$ cat src/rtl/key_ctrl.sv
// rtl/key_ctrl.sv - key synchroniser/debouncer with start/stop/clear FSM for the stopwatch chain
// Produces gated 1 s increments and a soft-reset pulse for the first counter stage.
module key_ctrl #(
    parameter int NKEYS      = 8,
    parameter int STABLE_CNT = 4
) (
    input  logic             clk,
    input  logic             rst,
    input  logic             smpl_strb,
    input  logic             pps,
    input  logic [NKEYS-1:0] keys_raw,
    output logic [NKEYS-1:0] keys_db,
    output logic [NKEYS-1:0] key_rise,
    output logic             run,
    output logic [1:0]       state,
    output logic             incr,
    output logic             sft_rst
);

    localparam int              CW       = $clog2(STABLE_CNT + 1);
    localparam logic [CW-1:0]   STABLE_V = CW'(STABLE_CNT);
    localparam logic [CW-1:0]   CNT_ONE  = CW'(1);

    localparam logic [1:0] IDLE  = 2'd0;
    localparam logic [1:0] RUN   = 2'd1;
    localparam logic [1:0] PAUSE = 2'd2;

    logic [NKEYS-1:0] sync1_q;
    logic [NKEYS-1:0] sync_q;
    logic [CW-1:0]    cnt_q [NKEYS];
    logic [CW-1:0]    cnt_d [NKEYS];
    logic [NKEYS-1:0] db_q,   db_d;
    logic [NKEYS-1:0] rise_q, rise_d;
    logic [1:0]       state_q, state_d;
    logic             clr_q;
    logic             sft_rst_q;
    logic             incr_q;

    logic             start_evt;
    logic             clear_evt;

    assign start_evt = rise_q[0];
    assign clear_evt = rise_q[1];

    // A key's counter only advances while its synchronised level disagrees with the
    // accepted level; any agreeing strobe restarts the stability window.
    always_comb begin
        db_d   = db_q;
        rise_d = '0;
        for (int i = 0; i < NKEYS; i++) begin
            cnt_d[i] = cnt_q[i];
            if (smpl_strb) begin
                if (sync_q[i] != db_q[i]) begin
                    if (cnt_q[i] + CNT_ONE == STABLE_V) begin
                        db_d[i]   = sync_q[i];
                        rise_d[i] = sync_q[i];
                        cnt_d[i]  = '0;
                    end else begin
                        cnt_d[i] = cnt_q[i] + CNT_ONE;
                    end
                end else begin
                    cnt_d[i] = '0;
                end
            end
        end
    end

    always_comb begin
        state_d = state_q;
        case (state_q)
            IDLE:    if (start_evt) state_d = RUN;
            RUN:     if (start_evt) state_d = PAUSE;
            PAUSE:   if (start_evt) state_d = RUN;
            default: state_d = IDLE;
        endcase
        // Clear overrides start/stop, including from the unused encoding.
        if (clear_evt) state_d = IDLE;
    end

    always_ff @(posedge clk) begin
        if (rst) begin
            sync1_q   <= '0;
            sync_q    <= '0;
            db_q      <= '0;
            rise_q    <= '0;
            state_q   <= IDLE;
            clr_q     <= 1'b0;
            sft_rst_q <= 1'b0;
            incr_q    <= 1'b0;
            for (int i = 0; i < NKEYS; i++) begin
                cnt_q[i] <= '0;
            end
        end else begin
            sync1_q   <= keys_raw;
            sync_q    <= sync1_q;
            db_q      <= db_d;
            rise_q    <= rise_d;
            state_q   <= state_d;
            clr_q     <= clear_evt;
            sft_rst_q <= clr_q;
            incr_q    <= pps & (state_q == RUN) & ~clear_evt;
            for (int i = 0; i < NKEYS; i++) begin
                cnt_q[i] <= cnt_d[i];
            end
        end
    end

    assign keys_db  = db_q;
    assign key_rise = rise_q;
    assign state    = state_q;
    assign run      = (state_q == RUN);
    assign incr     = incr_q;
    assign sft_rst  = sft_rst_q;

endmodule

$ cat config.mk
export PLATFORM = asap7
export DESIGN_NAME = key_ctrl
export DESIGN_NICKNAME = d
export VERILOG_FILES = /design/src/rtl/key_ctrl.sv
export SDC_FILE = /design/constraint.sdc
export NUM_CORES = 1
export LEC_CHECK = 0
export BUFFER_PORTS_ARGS = -buffer_cell BUFx4_ASAP7_75t_R
export CAP_MARGIN = 15
export CORE_UTILIZATION = 35
export CORNER = TC
export DETAILED_ROUTE_END_ITERATION = 8
export PLACE_DENSITY = 0.63
export SYNTH_ARGS = -nofsm -noshare
export SYNTH_HDL_FRONTEND = slang
export SYNTH_SLANG_ARGS = --single-unit
$ cat constraint.sdc
# times in ps, capacitances in fF
create_clock -name clk -period 290 [get_ports clk]
set_input_delay 58 -clock clk [delete_from_list [all_inputs] [get_ports clk]]
set_output_delay 58 -clock clk [all_outputs]
set_load 5 [all_outputs]
$ cat asap7_excerpts/config.mk
# Excerpt of asap7/config.mk
# A value set with ?= is a default, which the design's own settings replace.
export DONT_USE_CELLS          = *x1p*_ASAP7* *xp*_ASAP7*
export DONT_USE_CELLS          += SDF* ICG*
export IO_PLACER_H             ?= M4
export IO_PLACER_V             ?= M5
export PLACE_DENSITY ?= 0.60
export MIN_ROUTING_LAYER       ?= M2
export MIN_CLK_ROUTING_LAYER   ?= M4
export MAX_ROUTING_LAYER       ?= M7
$ cat asap7_excerpts/tech.lef
# Excerpt of asap7/lef/asap7_tech_1x_201209.lef
LAYER M1
  TYPE ROUTING ;
  DIRECTION VERTICAL ;
  PITCH 0.036 ;
  WIDTH 0.018 ;
END M1
LAYER M2
  TYPE ROUTING ;
  DIRECTION HORIZONTAL ;
  WIDTH 0.018 ;
  PITCH 0.045 0.036 ;
END M2
LAYER M3
  TYPE ROUTING ;
  DIRECTION VERTICAL ;
  PITCH 0.036 ;
  WIDTH 0.018 ;
END M3
LAYER M4
  TYPE ROUTING ;
  DIRECTION HORIZONTAL ;
  PITCH 0.048 ;
  WIDTH 0.024 ;
END M4
LAYER M5
  TYPE ROUTING ;
  DIRECTION VERTICAL ;
  PITCH 0.048 ;
  WIDTH 0.024 ;
END M5
LAYER M6
  TYPE ROUTING ;
  DIRECTION HORIZONTAL ;
  PITCH 0.064 ;
  WIDTH 0.032 ;
END M6
LAYER M7
  TYPE ROUTING ;
  DIRECTION VERTICAL ;
  PITCH 0.064 ;
  WIDTH 0.032 ;
  TYPE ROUTING ;
  DIRECTION VERTICAL ;
END M7
# Excerpt of asap7/lef/asap7sc7p5t_28_R_1x_220121a.lef
SITE asap7sc7p5t
  CLASS CORE ;
  SIZE 0.054 BY 0.270 ;
END asap7sc7p5t
$ cat asap7_excerpts/setRC.tcl
# Excerpt of asap7/setRC.tcl
# kohm/um and fF/um, for estimates until the routed wires are extracted.
set_layer_rc -layer M2 -resistance 4.62311E-02 -capacitance 1.84542E-01
set_layer_rc -layer M3 -resistance 3.63251E-02 -capacitance 1.53955E-01
set_layer_rc -layer M4 -resistance 2.03083E-02 -capacitance 1.89434E-01
set_layer_rc -layer M5 -resistance 1.93005E-02 -capacitance 1.71593E-01
set_layer_rc -layer M6 -resistance 1.18619E-02 -capacitance 1.76146E-01
set_layer_rc -layer M7 -resistance 1.25311E-02 -capacitance 1.47030E-01
set_wire_rc -signal -resistance 3.23151E-02 -capacitance 1.73323E-01
set_wire_rc -clock -resistance 5.13971E-02 -capacitance 1.44549E-01
$ cat asap7_excerpts/cells.lib
/* An excerpt, not the whole library; the values are those that the flow read. It holds, for a
   selection of cell families, the type with the most instances after synthesis of run 1. Some cells
   of the worst setup path after layout of run 1 are included. Delay tables are given for some arcs
   of that path, cut to the rows and columns near its slews and loads. Units and nominal conditions,
   the same in each file, are given once. Everything else is left out. */
/* asap7/lib/NLDM/asap7sc7p5t_INVBUF_RVT_TT_nldm_220122.lib.gz */
library (asap7sc7p5t_INVBUF_RVT_TT_nldm_211120) {
  delay_model : table_lookup;
  capacitive_load_unit (1,ff);
  leakage_power_unit : "1pW";
  time_unit : "1ps";
  voltage_unit : "1V";
  input_threshold_pct_fall : 50;
  input_threshold_pct_rise : 50;
  nom_temperature : 25;
  nom_voltage : 0.7;
  output_threshold_pct_fall : 50;
  output_threshold_pct_rise : 50;
  slew_lower_threshold_pct_fall : 10;
  slew_lower_threshold_pct_rise : 10;
  slew_upper_threshold_pct_fall : 90;
  slew_upper_threshold_pct_rise : 90;
  operating_conditions (PVT_0P7V_25C) {
    process : 1;
    temperature : 25;
    voltage : 0.7;
  }
  lu_table_template (delay_template_7x7_x1) {
    variable_1 : input_net_transition;
    variable_2 : total_output_net_capacitance;
  }
  cell (BUFx4_ASAP7_75t_R) {
    area : 0.10206;
    pin (Y) {
      direction : output;
      function : "A";
      max_capacitance : 184.32;
      timing () {
        related_pin : "A";
        timing_sense : positive_unate;
        timing_type : combinational;
        cell_rise (delay_template_7x7_x1) {
          index_1 ("10, 20");
          index_2 ("2.88, 5.76");
          values ( \
            "25.4088, 29.4016", \
            "28.9771, 32.7854" \
          );
        }
      }
    }
    pin (A) {
      direction : input;
      capacitance : 0.538751;
    }
  }
  cell (INVx1_ASAP7_75t_R) {
    area : 0.04374;
    leakage_power () {
      value : 51.1588;
    }
    pin (Y) {
      direction : output;
      function : "!A";
      max_capacitance : 46.08;
      timing () {
        related_pin : "A";
        timing_sense : negative_unate;
        timing_type : combinational;
        cell_rise (delay_template_7x7_x1) {
          index_1 ("20, 40");
          index_2 ("1.44, 2.88, 5.76");
          values ( \
            "15.2686, 21.1646, 32.4575", \
            "20.6986, 28.2361, 39.9619" \
          );
        }
      }
    }
    pin (A) {
      direction : input;
      capacitance : 0.619928;
    }
  }
}
/* asap7/lib/NLDM/asap7sc7p5t_OA_RVT_TT_nldm_211120.lib.gz */
library (asap7sc7p5t_OA_RVT_TT_nldm_211120) {
  cell (OA21x2_ASAP7_75t_R) {
    area : 0.10206;
    leakage_power () {
      value : 177.822;
    }
    pin (Y) {
      direction : output;
      function : "(A1 * B) + (A2 * B)";
      max_capacitance : 92.16;
    }
    pin (A1) {
      direction : input;
      capacitance : 0.554684;
    }
    pin (A2) {
      direction : input;
      capacitance : 0.584891;
    }
    pin (B) {
      direction : input;
      capacitance : 0.572654;
    }
  }
}
/* asap7/lib/NLDM/asap7sc7p5t_SEQ_RVT_TT_nldm_220123.lib */
library (asap7sc7p5t_SEQ_RVT_TT_nldm_220123) {
  lu_table_template (delay_template_7x7) {
    variable_1 : input_net_transition;
    variable_2 : total_output_net_capacitance;
  }
  cell (DFFHQNx1_ASAP7_75t_R) {
    area : 0.2916;
    leakage_power () {
      value : 229.737;
    }
    pin (QN) {
      direction : output;
      function : "IQN";
      max_capacitance : 46.08;
      timing () {
        related_pin : "CLK";
        timing_sense : non_unate;
        timing_type : rising_edge;
        cell_fall (delay_template_7x7) {
          index_1 ("10, 20, 40");
          index_2 ("1.44, 2.88, 5.76");
          values ( \
            "52.3665, 60.6831, 73.1098", \
            "55.6394, 63.9543, 76.3841", \
            "61.2689, 69.5821, 82.014" \
          );
        }
      }
    }
    pin (CLK) {
      direction : input;
      capacitance : 0.474736;
    }
    pin (D) {
      direction : input;
      capacitance : 0.558822;
    }
    ff (IQN,IQNN) {
      clocked_on : "CLK";
      next_state : "!D";
    }
  }
}
/* asap7/lib/NLDM/asap7sc7p5t_SIMPLE_RVT_TT_nldm_211120.lib.gz */
library (asap7sc7p5t_SIMPLE_RVT_TT_nldm_211120) {
  lu_table_template (delay_template_7x7_x1) {
    variable_1 : input_net_transition;
    variable_2 : total_output_net_capacitance;
  }
  cell (AND2x2_ASAP7_75t_R) {
    area : 0.08748;
    leakage_power () {
      value : 149.786;
    }
    pin (Y) {
      direction : output;
      function : "(A * B)";
      max_capacitance : 92.16;
      timing () {
        related_pin : "B";
        timing_sense : positive_unate;
        timing_type : combinational;
        cell_rise (delay_template_7x7_x1) {
          index_1 ("10, 20, 40");
          index_2 ("1.44, 2.88");
          values ( \
            "21.042, 24.6474", \
            "24.0901, 27.6689", \
            "29.1856, 32.8519" \
          );
        }
      }
    }
    pin (A) {
      direction : input;
      capacitance : 0.483326;
    }
    pin (B) {
      direction : input;
      capacitance : 0.526322;
    }
  }
  cell (NOR2x1_ASAP7_75t_R) {
    area : 0.08748;
    leakage_power () {
      value : 82.0628;
    }
    pin (Y) {
      direction : output;
      function : "(!A * !B)";
      max_capacitance : 46.08;
    }
    pin (A) {
      direction : input;
      capacitance : 1.00136;
    }
    pin (B) {
      direction : input;
      capacitance : 1.01718;
    }
  }
}
### The excerpt's cells in the synthesized netlist of run 1

Instances and area:

| cell type | number | total area (um2) |
|---|---|---|
| DFFHQNx1 | 61 | 17.788 |
| INVx1 | 43 | 1.881 |
| NOR2x1 | 36 | 3.149 |
| AND2x2 | 16 | 1.400 |
| OA21x2 | 15 | 1.531 |
| other types (26) | 90 | 10.964 |
| all cells | 261 | 36.712 |

### Slew, load and delay along the final worst setup path of run 1

Loads are pin plus wire capacitance. Wire resistance can move a delay away from a plain table lookup.

| launch | value |
|---|---|
| kind | reg2out |
| clock arrival at the launching flip-flop | 60.3 ps |

Arcs:

| cell type | arc | transitions | input wire delay (ps) | slew at the input (ps) | load capacitance (fF) | cell delay (ps) | arrival at the output (ps) |
|---|---|---|---|---|---|---|---|
| DFFHQNx1 | CLK->QN | rise->fall | 0.0 | 29.0 | 1.91 | 60.8 | 121.1 |
| INVx1 | A->Y | fall->rise | 0.1 | 28.9 | 2.42 | 22.1 | 143.3 |
| AND2x2 | B->Y | rise->rise | 0.1 | 28.1 | 1.22 | 25.6 | 169.0 |
| BUFx4 | A->Y | rise->rise | 0.1 | 11.2 | 5.13 | 28.7 | 197.8 |

| end of the path | value |
|---|---|
| arrival | 198.3 ps |
| required time | 232.0 ps |
| path slack | 33.7 ps |

==> results of run 1 <==
placed cells by master (no fill, tap or decap), drive strengths merged:
| master | instances |
|---|---|
| XNOR2 | 6 |
| XOR2 | 2 |
| OA211 | 2 |
| NAND3 | 3 |
| AND4 | 7 |
| OR5 | 1 |
| OR3 | 3 |
| AND3 | 15 |
| OR4 | 2 |
| OR2 | 9 |
| OA21 | 15 |
| NAND2 | 3 |
| BUF | 49 |
| INV | 44 |
| AND5 | 5 |
| AO21 | 6 |
| AND2 | 16 |
| OA31 | 8 |
| DFFHQN | 61 |
| NOR2 | 37 |
| AOI21 | 8 |
flip-flops by register name (all words and copies together) (netlist names):
name      flops
keys_db       8
incr          1
sft_rst       1
clr_q         1
sync_q        8
state         2
cnt_q        24
key_rise      8
sync1_q       8
worst reg2reg max path, stage delays in order, from the launching register on:
cell and delay (ps):
DFFHQNx1 64, XOR2x2 44, AND4x1 34, OA31x2 29
metrics by stage:
stage / utilization / instance area, sq um / setup WS [ps]
floorplan: - / 36.7 / 101
CTS: 0.417 / 42.5 / 31.6
global route: 0.417 / 42.5 / 21.2
finish: 0.417 / 42.5 / 33.7
global placement: 0.406 / 41.3 / 35.5
detailed placement: 0.406 / 41.3 / 32.0
logic make-up (layout without fill, tap and decap cells):
logic type             count (synthesis)  in the layout  synth area share
AO/OA/AOI/OAI                         39             39             0.136
buffers and inverters                 52             93            0.0798
XOR/XNOR                               8              8            0.0353
AND/OR/NAND/NOR                      101            101             0.264
flip-flops                            61             61             0.485
where the power goes:
group	total (uW)	leakage [uW]	switching, uW	internal [uW]
Combinational	29.8	0.0233	15.4	14.4
Sequential	254	0.0135	3.05	251
Clock	137	0.00117	82.7	54.8
Total	421	0.0379	101	320
layer usage:
metal / GRT usage / vias up
M7: 0 / -
M6: 0 / 0
M5: 0.0146 / 0
M4: 0.0267 / 25
M3: 0.0857 / 72
M2: 0.101 / 1078
M1: - / 912
worst min path at each step:
stage	start	endpoint	slack, ps
after floorplan	clr_q$_SDFF_PP0_	sft_rst$_SDFF_PP0_	49
after global placement	sync1_q[6]$_SDFF_PP0_	sync_q[6]$_SDFF_PP0_	49
after detailed placement	sync1_q[6]$_SDFF_PP0_	sync_q[6]$_SDFF_PP0_	49
after CTS	pps	incr$_SDFF_PP0_	15
after global routing	pps	incr$_SDFF_PP0_	11
final	pps	incr$_SDFF_PP0_	17
cell type report:
| type | count | area [sq um] | share of cell area |
|---|---|---|---|
| clock buffers | 14 | 1.11 | 0.0261 |
| clock inverters | 1 | 0.0729 | 0.00171 |
| inverters | 43 | 1.88 | 0.0442 |
| multi-input cells | 148 | 16.0 | 0.376 |
| flip-flops and latches | 61 | 17.8 | 0.418 |
| well taps | 74 | 2.16 | 0.0507 |
| repair buffers | 35 | 3.53 | 0.0830 |
==> impl_results.html, run 1 <==
<table>
<tr><th>Metric</th><th>Value</th></tr>
<tr><th colspan="2">STA</th></tr>
<tr><td>Worst hold slack after final layout</td><td>roughly 17 ps</td></tr>
<tr><td>Final Setup Violations</td><td>0</td></tr>
<tr><td>Final setup skew</td><td>approximately 5.3 ps</td></tr>
<tr><td>Final worst-path cycle share</td><td>0.884</td></tr>
<tr><td>Min cycle time layout</td><td>256 ps</td></tr>
<tr><td>Final slew viol count</td><td>0</td></tr>
<tr><td>Setup repair after global routing missed its margin</td><td>false</td></tr>
<tr><td>Tightest Pin Transition</td><td>103 ps</td></tr>
<tr><td>Number of failing hold endpoints at the final stage</td><td>0</td></tr>
<tr><td>Setup TNS Final</td><td>0 ps</td></tr>
<tr><td>Timing-limited maximum frequency</td><td>3900 MHz</td></tr>
<tr><td>Worst slew margin</td><td>0.678</td></tr>
<tr><th colspan="2">Clock network</th></tr>
<tr><td>Clock latency at the later pin of the worst-skew pair</td><td>61 ps</td></tr>
<tr><td>Number of H-tree branching levels</td><td>3</td></tr>
<tr><td>CTS-repair resized insts</td><td>0</td></tr>
<tr><td>Cell at the root of the clock tree</td><td>BUFx2</td></tr>
<tr><td>Clock sink total</td><td>61</td></tr>
<tr><td>Maximum clock insertion buffer count</td><td>2</td></tr>
<tr><td>Hold-fix buffer count after cts</td><td>0</td></tr>
<tr><td>CTS tree</td><td>built</td></tr>
<tr><td>Cts bufs inserted</td><td>9</td></tr>
<tr><td>Post CTS Setup Buffer Count</td><td>0</td></tr>
<tr><td>Clock slew seen by the registers of the worst setup and hold paths</td><td>between 20 and 30 ps</td></tr>
<tr><th colspan="2">Critical path</th></tr>
<tr><td>Number of gates on the worst path with buffers counted</td><td>3</td></tr>
<tr><td>Critical path data required time</td><td>roughly 230 ps</td></tr>
<tr><td>CP startpoint</td><td>state[0]$_SDFFE_PP0P_</td></tr>
<tr><td>Crit-path slowest cell</td><td>DFFHQNx1</td></tr>
<tr><td>Kind of launch point of the worst setup path</td><td>register</td></tr>
<tr><td>WP data arrival</td><td>about 200 ps</td></tr>
<tr><td>Last element of the critical path</td><td>run</td></tr>
<tr><td>Count of cells along the worst register-to-register path</td><td>3</td></tr>
<tr><td>Worst reg2reg path endpoint</td><td>cnt_q[0][1]$_SDFFE_PP0P_</td></tr>
<tr><td>Worst Path Class, Setup</td><td>reg2out</td></tr>
<tr><td>Cell-by-cell trace of the critical path</td><td>INVx1, AND2x2, BUFx4</td></tr>
<tr><td>Largest fanout of any net on the critical path</td><td>4</td></tr>
<tr><td>Largest stage delay, worst path</td><td>between 60 and 70 ps</td></tr>
<tr><td>Bufs and invs on worst path</td><td>2</td></tr>
<tr><td>Kind of end point of the critical path</td><td>output port</td></tr>
<tr><td>Gate family responsible for the most delay along the worst path</td><td>flip-flops</td></tr>
<tr><td>Launching point of the worst reg2reg path</td><td>keys_db[0]$_SDFFE_PP0P_</td></tr>
<tr><td>Reg2Reg Setup Slack</td><td>about 110 ps</td></tr>
<tr><th colspan="2">Route</th></tr>
<tr><td>Routed length on M4</td><td>33 um</td></tr>
<tr><td># DRC</td><td>0</td></tr>
<tr><td>Final ANT Viol Nets</td><td>0</td></tr>
<tr><td>Avg WL per Cell</td><td>about 1.4 um</td></tr>
<tr><td>Iteration-0 DRC Markers</td><td>52</td></tr>
<tr><td>DRT M2 WL</td><td>between 200 and 250 um</td></tr>
<tr><td>Highest metal layer with signal wires</td><td>M5</td></tr>
<tr><td>WL final</td><td>512 um</td></tr>
<tr><td>Drt pass-1 iters</td><td>2</td></tr>
<tr><td>Via density per instance</td><td>between 5 and 6</td></tr>
<tr><td>Count of vias placed by the detailed router</td><td>roughly 2100</td></tr>
<tr><td>Routed M3 length</td><td>roughly 240 um</td></tr>
<tr><th colspan="2">Yosys</th></tr>
<tr><td>Largest cells by area after synthesis</td><td>DFFHQNx1 (48%), NOR2x1 (8.6%), INVx1 (5.1%), OA31x2 (4.8%), OA21x2 (4.2%)</td></tr>
<tr><td>Area share of the leading cell type in the synthesized netlist</td><td>0.485</td></tr>
<tr><td>Synth Instances</td><td>between 200 and 300</td></tr>
<tr><td>Most common cell in the netlist</td><td>DFFHQNx1</td></tr>
<tr><td>Number of distinct library cell variants in the gate-level netlist after synthesis</td><td>31</td></tr>
<tr><td>Post-synthesis sequential area ratio</td><td>0.485</td></tr>
<tr><td>Number of warnings reported in the yosys synthesis log</td><td>1</td></tr>
<tr><td>Cell area after technology mapping</td><td>about 37 sq um</td></tr>
<tr><td>Synthesized netlist net count</td><td>273</td></tr>
<tr><td>Average cell area after synthesis</td><td>~0.14 sq um</td></tr>
<tr><td>Primary FF master, synth</td><td>DFFHQNx1</td></tr>
<tr><td>Ranking of synthesized cells by instance count</td><td>DFFHQNx1 (61), INVx1 (43), NOR2x1 (36)</td></tr>
<tr><td>Post-synthesis sequential element count</td><td>61</td></tr>
<tr><td>Dominant cell type by area after synthesis</td><td>DFFHQNx1</td></tr>
<tr><td>FFs w/ async S/R, synth</td><td>0</td></tr>
<tr><th colspan="2">Pwr</th></tr>
<tr><td>IR Drop Worst-Case VDD</td><td>2.73 mV</td></tr>
<tr><td>Power Density</td><td>9900 mW/mm^2</td></tr>
<tr><td>Static power due to leakage</td><td>~0.038 uW</td></tr>
<tr><td>Total power</td><td>421 uW</td></tr>
<tr><th colspan="2">Global route</th></tr>
<tr><td>Wire length of the first global-routing pass</td><td>roughly 900 um</td></tr>
<tr><td>Vias in the first global route</td><td>around 2100</td></tr>
<tr><td>Leftover overflow at the end of global routing</td><td>0</td></tr>
<tr><td>GRT Total Usage</td><td>0.0464</td></tr>
<tr><td>Largest net degree at the start of global routing</td><td>31</td></tr>
<tr><th colspan="2">Min path</th></tr>
<tr><td>Cells on Worst Hold Path</td><td>2</td></tr>
<tr><td>Hold Path Class</td><td>in2reg</td></tr>
<tr><th colspan="2">Place</th></tr>
<tr><td>Half-perimeter wire length after placement</td><td>361 um</td></tr>
<tr><td>DP Cell Count</td><td>around 360</td></tr>
<tr><td>Input/output buffers</td><td>32</td></tr>
<tr><td>Routability congestion estimate</td><td>0.498</td></tr>
<tr><th colspan="2">Floorplanning</th></tr>
<tr><td>Die height</td><td>12.2 um</td></tr>
<tr><td>Num rows</td><td>37</td></tr>
<tr><td>Area of the core region</td><td>102 sq um</td></tr>
<tr><td>Number of top-level design ports</td><td>33</td></tr>
<tr><td>Starting density of the core</td><td>0.360</td></tr>
<tr><td>Horiz. Die Dim</td><td>about 12 um</td></tr>
<tr><td>Total Die Area</td><td>150 sq um</td></tr>
<tr><th colspan="2">Layout</th></tr>
<tr><td>Filler Cells Inserted</td><td>a little under 500</td></tr>
<tr><td>Number of non-filler instances in the completed layout</td><td>between 300 and 400</td></tr>
<tr><td>Layout overhead on the synthesized area</td><td>15.8%</td></tr>
<tr><td>Number of inserted diodes</td><td>0</td></tr>
<tr><td>Fraction of layout cells with a size suffix above 1</td><td>0.371</td></tr>
<tr><td>Layout net count</td><td>310</td></tr>
<tr><th colspan="2">Run</th></tr>
<tr><td>Max-cap violations</td><td>0</td></tr>
<tr><th colspan="2">Status</th></tr>
<tr><td>Result of the run</td><td>finished clean</td></tr>
</table>
Note: power is estimated with default switching activity, not from simulation.
==> run 2: changes to the inputs <==
--- a/config.mk
+++ b/config.mk
@@ -9,8 +9,10 @@
 export CAP_MARGIN = 15
 export CORE_UTILIZATION = 35
 export CORNER = TC
+export CTS_BUF_LIST = BUFx4_ASAP7_75t_R
 export DETAILED_ROUTE_END_ITERATION = 8
 export PLACE_DENSITY = 0.63
+export SETUP_SLACK_MARGIN = 5.0
 export SYNTH_ARGS = -nofsm -noshare
 export SYNTH_HDL_FRONTEND = slang
 export SYNTH_SLANG_ARGS = --single-unit
==> run 2 against run 1 <==
  * Final cell count is the same
  * Clock skew shrank 1.9 ps
  * Largest cell class unchanged
  * Critical endpoint unchanged
  * Largest power group unchanged
  * Highest routed layer unchanged
  * Clock-buffer cell count shrank 2
==> impl_results.html, run 2 (synthesis results as in run 1) <==
<table>
<tr><th>Metric</th><th>Value</th></tr>
<tr><th colspan="2">Status</th></tr>
<tr><td>Result of the run</td><td>finished clean</td></tr>
<tr><th colspan="2">Run</th></tr>
<tr><td>Max-cap violations</td><td>0 (unchanged)</td></tr>
<tr><th colspan="2">Floorplanning</th></tr>
<tr><td>Total Die Area</td><td>150 sq um (unchanged)</td></tr>
<tr><td>Num rows</td><td>37 (unchanged)</td></tr>
<tr><td>Starting density of the core</td><td>0.360 (unchanged)</td></tr>
<tr><td>Horiz. Die Dim</td><td>12.2 um (unchanged)</td></tr>
<tr><td>Number of top-level design ports</td><td>33 (unchanged)</td></tr>
<tr><td>Die height</td><td>12.2 um (unchanged)</td></tr>
<tr><td>Area of the core region</td><td>102 sq um (unchanged)</td></tr>
<tr><th colspan="2">Critical path</th></tr>
<tr><td>Gate family responsible for the most delay along the worst path</td><td>flip-flops</td></tr>
<tr><td>Kind of end point of the critical path</td><td>output port</td></tr>
<tr><td>CP startpoint</td><td>state[0]$_SDFFE_PP0P_</td></tr>
<tr><td>Launching point of the worst reg2reg path</td><td>keys_db[2]$_SDFFE_PP0P_</td></tr>
<tr><td>Crit-path slowest cell</td><td>DFFHQNx1</td></tr>
<tr><td>Critical path data required time</td><td>232 ps (about the same)</td></tr>
<tr><td>WP data arrival</td><td>195 ps (-3 ps)</td></tr>
<tr><td>Worst Path Class, Setup</td><td>reg2out</td></tr>
<tr><td>Kind of launch point of the worst setup path</td><td>register</td></tr>
<tr><td>Bufs and invs on worst path</td><td>2 (unchanged)</td></tr>
<tr><td>Cell-by-cell trace of the critical path</td><td>INVx1, AND2x2, BUFx4</td></tr>
<tr><td>Largest fanout of any net on the critical path</td><td>4 (unchanged)</td></tr>
<tr><td>Largest stage delay, worst path</td><td>58 ps (-3 ps)</td></tr>
<tr><th colspan="2">Route</th></tr>
<tr><td>Routed M3 length</td><td>236 um (-0.42%)</td></tr>
<tr><td>WL final</td><td>511 um (-0.20%)</td></tr>
<tr><td>Drt pass-1 iters</td><td>3 (+1)</td></tr>
<tr><td>Iteration-0 DRC Markers</td><td>57 (+9.6%)</td></tr>
<tr><td>Avg WL per Cell</td><td>1.36 um (-0.20%)</td></tr>
<tr><td>DRT M2 WL</td><td>220 um (-0.45%)</td></tr>
<tr><td>Routed length on M4</td><td>35 um (+6.1%)</td></tr>
<tr><td># DRC</td><td>0 (unchanged)</td></tr>
<tr><td>Via density per instance</td><td>5.56 (+0.24%)</td></tr>
<tr><td>Count of vias placed by the detailed router</td><td>2092 (+0.24%)</td></tr>
<tr><td>Final ANT Viol Nets</td><td>0 (unchanged)</td></tr>
<tr><th colspan="2">STA</th></tr>
<tr><td>Final slew viol count</td><td>0 (unchanged)</td></tr>
<tr><td>Min cycle time layout</td><td>253 ps (-3.32 ps)</td></tr>
<tr><td>Timing-limited maximum frequency</td><td>3950 MHz (+1.3%)</td></tr>
<tr><td>Setup repair after global routing missed its margin</td><td>false</td></tr>
<tr><td>Final worst-path cycle share</td><td>0.872 (-0.0114)</td></tr>
<tr><td>Setup TNS Final</td><td>0 ps (unchanged)</td></tr>
<tr><td>Worst slew margin</td><td>0.667 (-0.0104)</td></tr>
<tr><td>Number of failing hold endpoints at the final stage</td><td>0 (unchanged)</td></tr>
<tr><td>Final Setup Violations</td><td>0 (unchanged)</td></tr>
<tr><td>Final setup skew</td><td>3.43 ps (-1.88 ps)</td></tr>
<tr><td>Tightest Pin Transition</td><td>106 ps (+3.32 ps)</td></tr>
<tr><th colspan="2">Place</th></tr>
<tr><td>Routability congestion estimate</td><td>0.498 (unchanged)</td></tr>
<tr><td>Half-perimeter wire length after placement</td><td>361 um (unchanged)</td></tr>
<tr><td>Input/output buffers</td><td>32 (unchanged)</td></tr>
<tr><td>DP Cell Count</td><td>361 (unchanged)</td></tr>
<tr><th colspan="2">Clock network</th></tr>
<tr><td>Clock slew seen by the registers of the worst setup and hold paths</td><td>19 ps (-10 ps)</td></tr>
<tr><td>Cell at the root of the clock tree</td><td>BUFx4</td></tr>
<tr><td>Clock sink total</td><td>61 (unchanged)</td></tr>
<tr><td>CTS-repair resized insts</td><td>0 (unchanged)</td></tr>
<tr><td>Number of H-tree branching levels</td><td>3 (unchanged)</td></tr>
<tr><td>Post CTS Setup Buffer Count</td><td>0 (unchanged)</td></tr>
<tr><td>Maximum clock insertion buffer count</td><td>2 (unchanged)</td></tr>
<tr><td>CTS tree</td><td>built</td></tr>
<tr><td>Cts bufs inserted</td><td>9 (unchanged)</td></tr>
<tr><td>Hold-fix buffer count after cts</td><td>0 (unchanged)</td></tr>
<tr><td>Clock latency at the later pin of the worst-skew pair</td><td>60 ps (about the same)</td></tr>
<tr><th colspan="2">Layout</th></tr>
<tr><td>Number of non-filler instances in the completed layout</td><td>376 (unchanged)</td></tr>
<tr><td>Layout overhead on the synthesized area</td><td>16.5%</td></tr>
<tr><td>Commonest non-fill, non-tap cell in the layout</td><td>DFFHQNx1</td></tr>
<tr><td>Fraction of layout cells with a size suffix above 1</td><td>0.371 (unchanged)</td></tr>
<tr><td>Flip-flop count of the largest register, all copies and words added</td><td>24 (unchanged)</td></tr>
<tr><td>Most used cells in the layout excluding fill and tap cells</td><td>DFFHQNx1 (61), BUFx4 (44), INVx1 (43)</td></tr>
<tr><td>Layout net count</td><td>310 (unchanged)</td></tr>
<tr><td>Number of inserted diodes</td><td>0 (unchanged)</td></tr>
<tr><td>Top reg by flops</td><td>cnt_q</td></tr>
<tr><th colspan="2">Global route</th></tr>
<tr><td>GRT Total Usage</td><td>0.0459 (-0.000423)</td></tr>
<tr><td>Leftover overflow at the end of global routing</td><td>0 (unchanged)</td></tr>
<tr><td>Wire length of the first global-routing pass</td><td>893 um (-0.33%)</td></tr>
<tr><td>Largest net degree at the start of global routing</td><td>31 (unchanged)</td></tr>
<tr><td>Vias in the first global route</td><td>2139 (-0.093%)</td></tr>
<tr><th colspan="2">Pwr</th></tr>
<tr><td>Power Density</td><td>10400 mW/mm^2 (+5.0%)</td></tr>
<tr><td>IR Drop Worst-Case VDD</td><td>2.44 mV (-11%)</td></tr>
<tr><td>Static power due to leakage</td><td>0.0384 uW (+1.2%)</td></tr>
<tr><th colspan="2">Min path</th></tr>
<tr><td>Hold Path Class</td><td>in2reg</td></tr>
<tr><td>Launch point of the worst hold path</td><td>pps</td></tr>
</table>
==> run 2: cell types whose count changed in the layout (fill, tap and decap cells not counted) <==
cell    delta
INVx2      +2
BUFx4f     -2
BUFx2     -12
BUFx4     +12
==> run 2: final timing paths <==
check                            end  slack (ps)  cells after the start
min reg2reg     sync_q[5]$_SDFF_PP0_          47                      1
max                              run          37                      3
max reg2reg  keys_db[2]$_SDFFE_PP0P_         108                      3
min                  incr$_SDFF_PP0_          21                      2
==> run 2: stage by stage <==
stage           util  worst slack, ps  instance area, sq um  power [uW]  hold WS (ps)
2_1_floorplan      -              101                  36.7         291          48.9
3_3_place_gp   0.406             35.5                  41.3         295          49.0
3_5_place_dp   0.406             32.0                  41.3         295          49.2
4_1_cts        0.419             35.6                  42.8         448          19.4
5_1_grt        0.419             27.5                  42.8         458          17.1
6_report       0.419             37.0                  42.8         445          20.5
==> run 2: final cells by class <==
type / instances / area, sq um
clock inverters: 3 / 0.190
multi-input cells: 148 / 16.0
flip-flops and latches: 61 / 17.8
repair buffers: 35 / 3.53
fillers: 493 / 59.2
clock buffers: 12 / 1.22
well taps: 74 / 2.16
inverters: 43 / 1.88
==> run 2: worst register-to-register path: stages, from the launching register on <==
cell	delay, ps
DFFHQNx1	70
XNOR2x1	35
OR5x1	49
AO21x2	26
==> run 2: layer usage <==
layer	up-vias	global-route usage	share of wire
M2	1080	0.101	0.43
M4	27	0.0243	0.068
M7	-	0	0
M5	0	0.0155	0.037
M3	73	0.0857	0.46
M6	0	0	0
M1	912	-	-
==> run 2: where the power goes <==
part | internal (uW) | switching (uW) | leakage [uW] | total [uW]
Combinational | 14.4 | 15.4 | 0.0233 | 29.9
Sequential | 252 | 3.04 | 0.0135 | 255
Clock | 76.7 | 83.1 | 0.00161 | 160
Total | 343 | 102 | 0.0384 | 445
==> run 3: changes to the inputs <==
--- a/config.mk
+++ b/config.mk
@@ -7,6 +7,7 @@
 export LEC_CHECK = 0
 export BUFFER_PORTS_ARGS = -buffer_cell BUFx4_ASAP7_75t_R
 export CAP_MARGIN = 15
+export CORE_ASPECT_RATIO = 0.9
 export CORE_UTILIZATION = 35
 export CORNER = TC
 export CTS_BUF_LIST = BUFx4_ASAP7_75t_R
==> run 3 against run 2 <==
  * Register-to-register slack lost 2 ps
  * Flip-flop and latch count is the same
  * Final cell count down 0.53%
  * Hold slack worse by 2.5 ps
  * Core utilization grew 0.18 points
  * Via count grew 0.53%
  * Maximum frequency fell by 1.5%
  * Die area is essentially flat
  * Sequential power hardly changed
  * Wire length increased by 4.7%
  * Setup slack got worse by 3.9 ps
  * Clock power grew 2%
  * Critical path type unchanged
==> impl_results.html, run 3 (synthesis results as in run 1) <==
<table>
<tr><th>Metric</th><th>Value</th></tr>
<tr><th colspan="2">Status</th></tr>
<tr><td>Result of the run</td><td>finished clean</td></tr>
<tr><th colspan="2">Place</th></tr>
<tr><td>Input/output buffers</td><td>32 (unchanged)</td></tr>
<tr><td>Routability congestion estimate</td><td>0.509 (+2.1%)</td></tr>
<tr><td>Half-perimeter wire length after placement</td><td>386 um (+6.8%)</td></tr>
<tr><td>DP Cell Count</td><td>358 (-0.83%)</td></tr>
<tr><th colspan="2">STA</th></tr>
<tr><td>Final worst-path cycle share</td><td>0.886 (+0.0135)</td></tr>
<tr><td>Setup repair after global routing missed its margin</td><td>false</td></tr>
<tr><td>Final Setup Violations</td><td>0 (unchanged)</td></tr>
<tr><td>Final setup skew</td><td>3.96 ps (+0.534 ps)</td></tr>
<tr><td>Tightest Pin Transition</td><td>105 ps (-1.19 ps)</td></tr>
<tr><td>Final slew viol count</td><td>0 (unchanged)</td></tr>
<tr><td>Min cycle time layout</td><td>257 ps (+3.91 ps)</td></tr>
<tr><td>Setup TNS Final</td><td>0 ps (unchanged)</td></tr>
<tr><td>Worst slew margin</td><td>0.671 (+0.00370)</td></tr>
<tr><td>Timing-limited maximum frequency</td><td>3890 MHz (-1.5%)</td></tr>
<tr><td>Number of failing hold endpoints at the final stage</td><td>0 (unchanged)</td></tr>
<tr><th colspan="2">Critical path</th></tr>
<tr><td>Cell-by-cell trace of the critical path</td><td>INVx1, AND2x2, BUFx4</td></tr>
<tr><td>Kind of launch point of the worst setup path</td><td>register</td></tr>
<tr><td>Kind of end point of the critical path</td><td>output port</td></tr>
<tr><td>Largest fanout of any net on the critical path</td><td>4 (unchanged)</td></tr>
<tr><td>Crit-path slowest cell</td><td>DFFHQNx1</td></tr>
<tr><td>Launching point of the worst reg2reg path</td><td>keys_db[2]$_SDFFE_PP0P_</td></tr>
<tr><td>WP data arrival</td><td>199 ps (+4 ps)</td></tr>
<tr><td>Critical path data required time</td><td>232 ps (about the same)</td></tr>
<tr><td>Worst Path Class, Setup</td><td>reg2out</td></tr>
<tr><td>CP startpoint</td><td>state[0]$_SDFFE_PP0P_</td></tr>
<tr><td>Largest stage delay, worst path</td><td>60 ps (+2 ps)</td></tr>
<tr><th colspan="2">Clock network</th></tr>
<tr><td>CTS tree</td><td>built</td></tr>
<tr><td>Clock sink total</td><td>61 (unchanged)</td></tr>
<tr><td>Maximum clock insertion buffer count</td><td>2 (unchanged)</td></tr>
<tr><td>Post CTS Setup Buffer Count</td><td>0 (unchanged)</td></tr>
<tr><td>Cts bufs inserted</td><td>9 (unchanged)</td></tr>
<tr><td>Number of H-tree branching levels</td><td>3 (unchanged)</td></tr>
<tr><td>Cell at the root of the clock tree</td><td>BUFx4</td></tr>
<tr><td>Hold-fix buffer count after cts</td><td>0 (unchanged)</td></tr>
<tr><td>Clock slew seen by the registers of the worst setup and hold paths</td><td>22 ps (+2 ps)</td></tr>
<tr><td>Clock latency at the later pin of the worst-skew pair</td><td>61 ps (about the same)</td></tr>
<tr><td>CTS-repair resized insts</td><td>0 (unchanged)</td></tr>
<tr><th colspan="2">Layout</th></tr>
<tr><td>Fraction of layout cells with a size suffix above 1</td><td>0.375 (+0.00414)</td></tr>
<tr><td>Flip-flop count of the largest register, all copies and words added</td><td>24 (unchanged)</td></tr>
<tr><td>Number of inserted diodes</td><td>0 (unchanged)</td></tr>
<tr><td>Layout net count</td><td>311 (+0.32%)</td></tr>
<tr><td>Number of non-filler instances in the completed layout</td><td>374 (-0.53%)</td></tr>
<tr><td>Most used cells in the layout excluding fill and tap cells</td><td>DFFHQNx1 (61), INVx1 (43), BUFx4 (43)</td></tr>
<tr><td>Commonest non-fill, non-tap cell in the layout</td><td>DFFHQNx1</td></tr>
<tr><td>Top reg by flops</td><td>cnt_q</td></tr>
<tr><td>Layout overhead on the synthesized area</td><td>16.5% (about the same)</td></tr>
<tr><th colspan="2">Min path</th></tr>
<tr><td>Hold Path Class</td><td>in2reg</td></tr>
<tr><td>Launch point of the worst hold path</td><td>pps</td></tr>
<tr><th colspan="2">Floorplanning</th></tr>
<tr><td>Die height</td><td>11.7 um (-4.3%)</td></tr>
<tr><td>Area of the core region</td><td>102 sq um (-0.40%)</td></tr>
<tr><td>Starting density of the core</td><td>0.362 (+0.00145)</td></tr>
<tr><td>Number of top-level design ports</td><td>33 (unchanged)</td></tr>
<tr><td>Total Die Area</td><td>150 sq um (about the same)</td></tr>
<tr><td>Horiz. Die Dim</td><td>12.8 um (+4.5%)</td></tr>
<tr><td>Num rows</td><td>35 (-5.4%)</td></tr>
<tr><th colspan="2">Pwr</th></tr>
<tr><td>Power Density</td><td>10500 mW/mm^2 (+0.86%)</td></tr>
<tr><td>Static power due to leakage</td><td>0.0385 uW (+0.36%)</td></tr>
<tr><td>IR Drop Worst-Case VDD</td><td>3.13 mV (+28%)</td></tr>
<tr><th colspan="2">Route</th></tr>
<tr><td># DRC</td><td>0 (unchanged)</td></tr>
<tr><td>Drt pass-1 iters</td><td>2 (-1)</td></tr>
<tr><td>Via density per instance</td><td>5.62 (+1.1%)</td></tr>
<tr><td>Iteration-0 DRC Markers</td><td>43 (-25%)</td></tr>
<tr><td>Routed M3 length</td><td>238 um (+0.85%)</td></tr>
<tr><td>Highest metal layer with signal wires</td><td>M5</td></tr>
<tr><td>DRT M2 WL</td><td>238 um (+8.2%)</td></tr>
<tr><td>Avg WL per Cell</td><td>1.43 um (+5.3%)</td></tr>
<tr><td>Count of vias placed by the detailed router</td><td>2103 (+0.53%)</td></tr>
<tr><td>Routed length on M4</td><td>32 um (-8.6%)</td></tr>
<tr><td>Final ANT Viol Nets</td><td>0 (unchanged)</td></tr>
<tr><td>WL final</td><td>535 um (+4.7%)</td></tr>
<tr><th colspan="2">Global route</th></tr>
<tr><td>Wire length of the first global-routing pass</td><td>878 um (-1.7%)</td></tr>
<tr><td>Vias in the first global route</td><td>2056 (-3.9%)</td></tr>
<tr><td>Largest net degree at the start of global routing</td><td>22 (-29%)</td></tr>
<tr><td>Leftover overflow at the end of global routing</td><td>0 (unchanged)</td></tr>
<tr><td>GRT Total Usage</td><td>0.0458 (-0.000167)</td></tr>
<tr><th colspan="2">Run</th></tr>
<tr><td>Max-cap violations</td><td>0 (unchanged)</td></tr>
</table>
## run 3: cell type report
class,count,area (sq um)
clock buffers,11,1.12
clock inverters,5,0.335
fillers,482,58.8
inverters,43,1.88
multi-input cells,148,16.0
flip-flops and latches,61,17.8
well taps,70,2.04
repair buffers,36,3.62
## run 3: power breakdown
part	switching, uW	internal [uW]	leakage, uW
clock network	90.4	73.5	0.00165
logic	15.5	14.7	0.0234
registers	3.08	252	0.0135
total	109	340	0.0385
## run 3: final timing paths
| check | slack [ps] | to | cells past startpoint |
|---|---|---|---|
| max | 33 | run | 3 |
| min | 18 | incr$_SDFF_PP0_ | 2 |
| max reg2reg | 106 | keys_db[2]$_SDFFE_PP0P_ | 3 |
| min reg2reg | 46 | sync_q[1]$_SDFF_PP0_ | 1 |
## run 3: critical path, delay by kind of cell, from the launching register on
kind / cells / cell delay [ps]
DFF: 1 / 60
and+or+nand+nor: 1 / 26
buffers and inverters: 2 / 51
## run 3: layer usage
layer | vias to the layer above | track usage
M7 | - | 0
M2 | 1080 | 0.0963
M6 | 0 | 0
M5 | 0 | 0.0224
M4 | 30 | 0.0202
M1 | 915 | -
M3 | 78 | 0.0864
## run 3: stage by stage
step	utilization	total power, uW	cell area (sq um)	setup WS (ps)	hold WS [ps]
floorplan	-	291	36.7	101	48.9
global placement	0.407	295	41.3	49.6	49.1
detailed placement	0.407	295	41.3	47.0	49.1
CTS	0.421	452	42.8	31.1	17.3
global route	0.421	461	42.8	22.2	15.1
finish	0.421	449	42.8	33.1	18.0
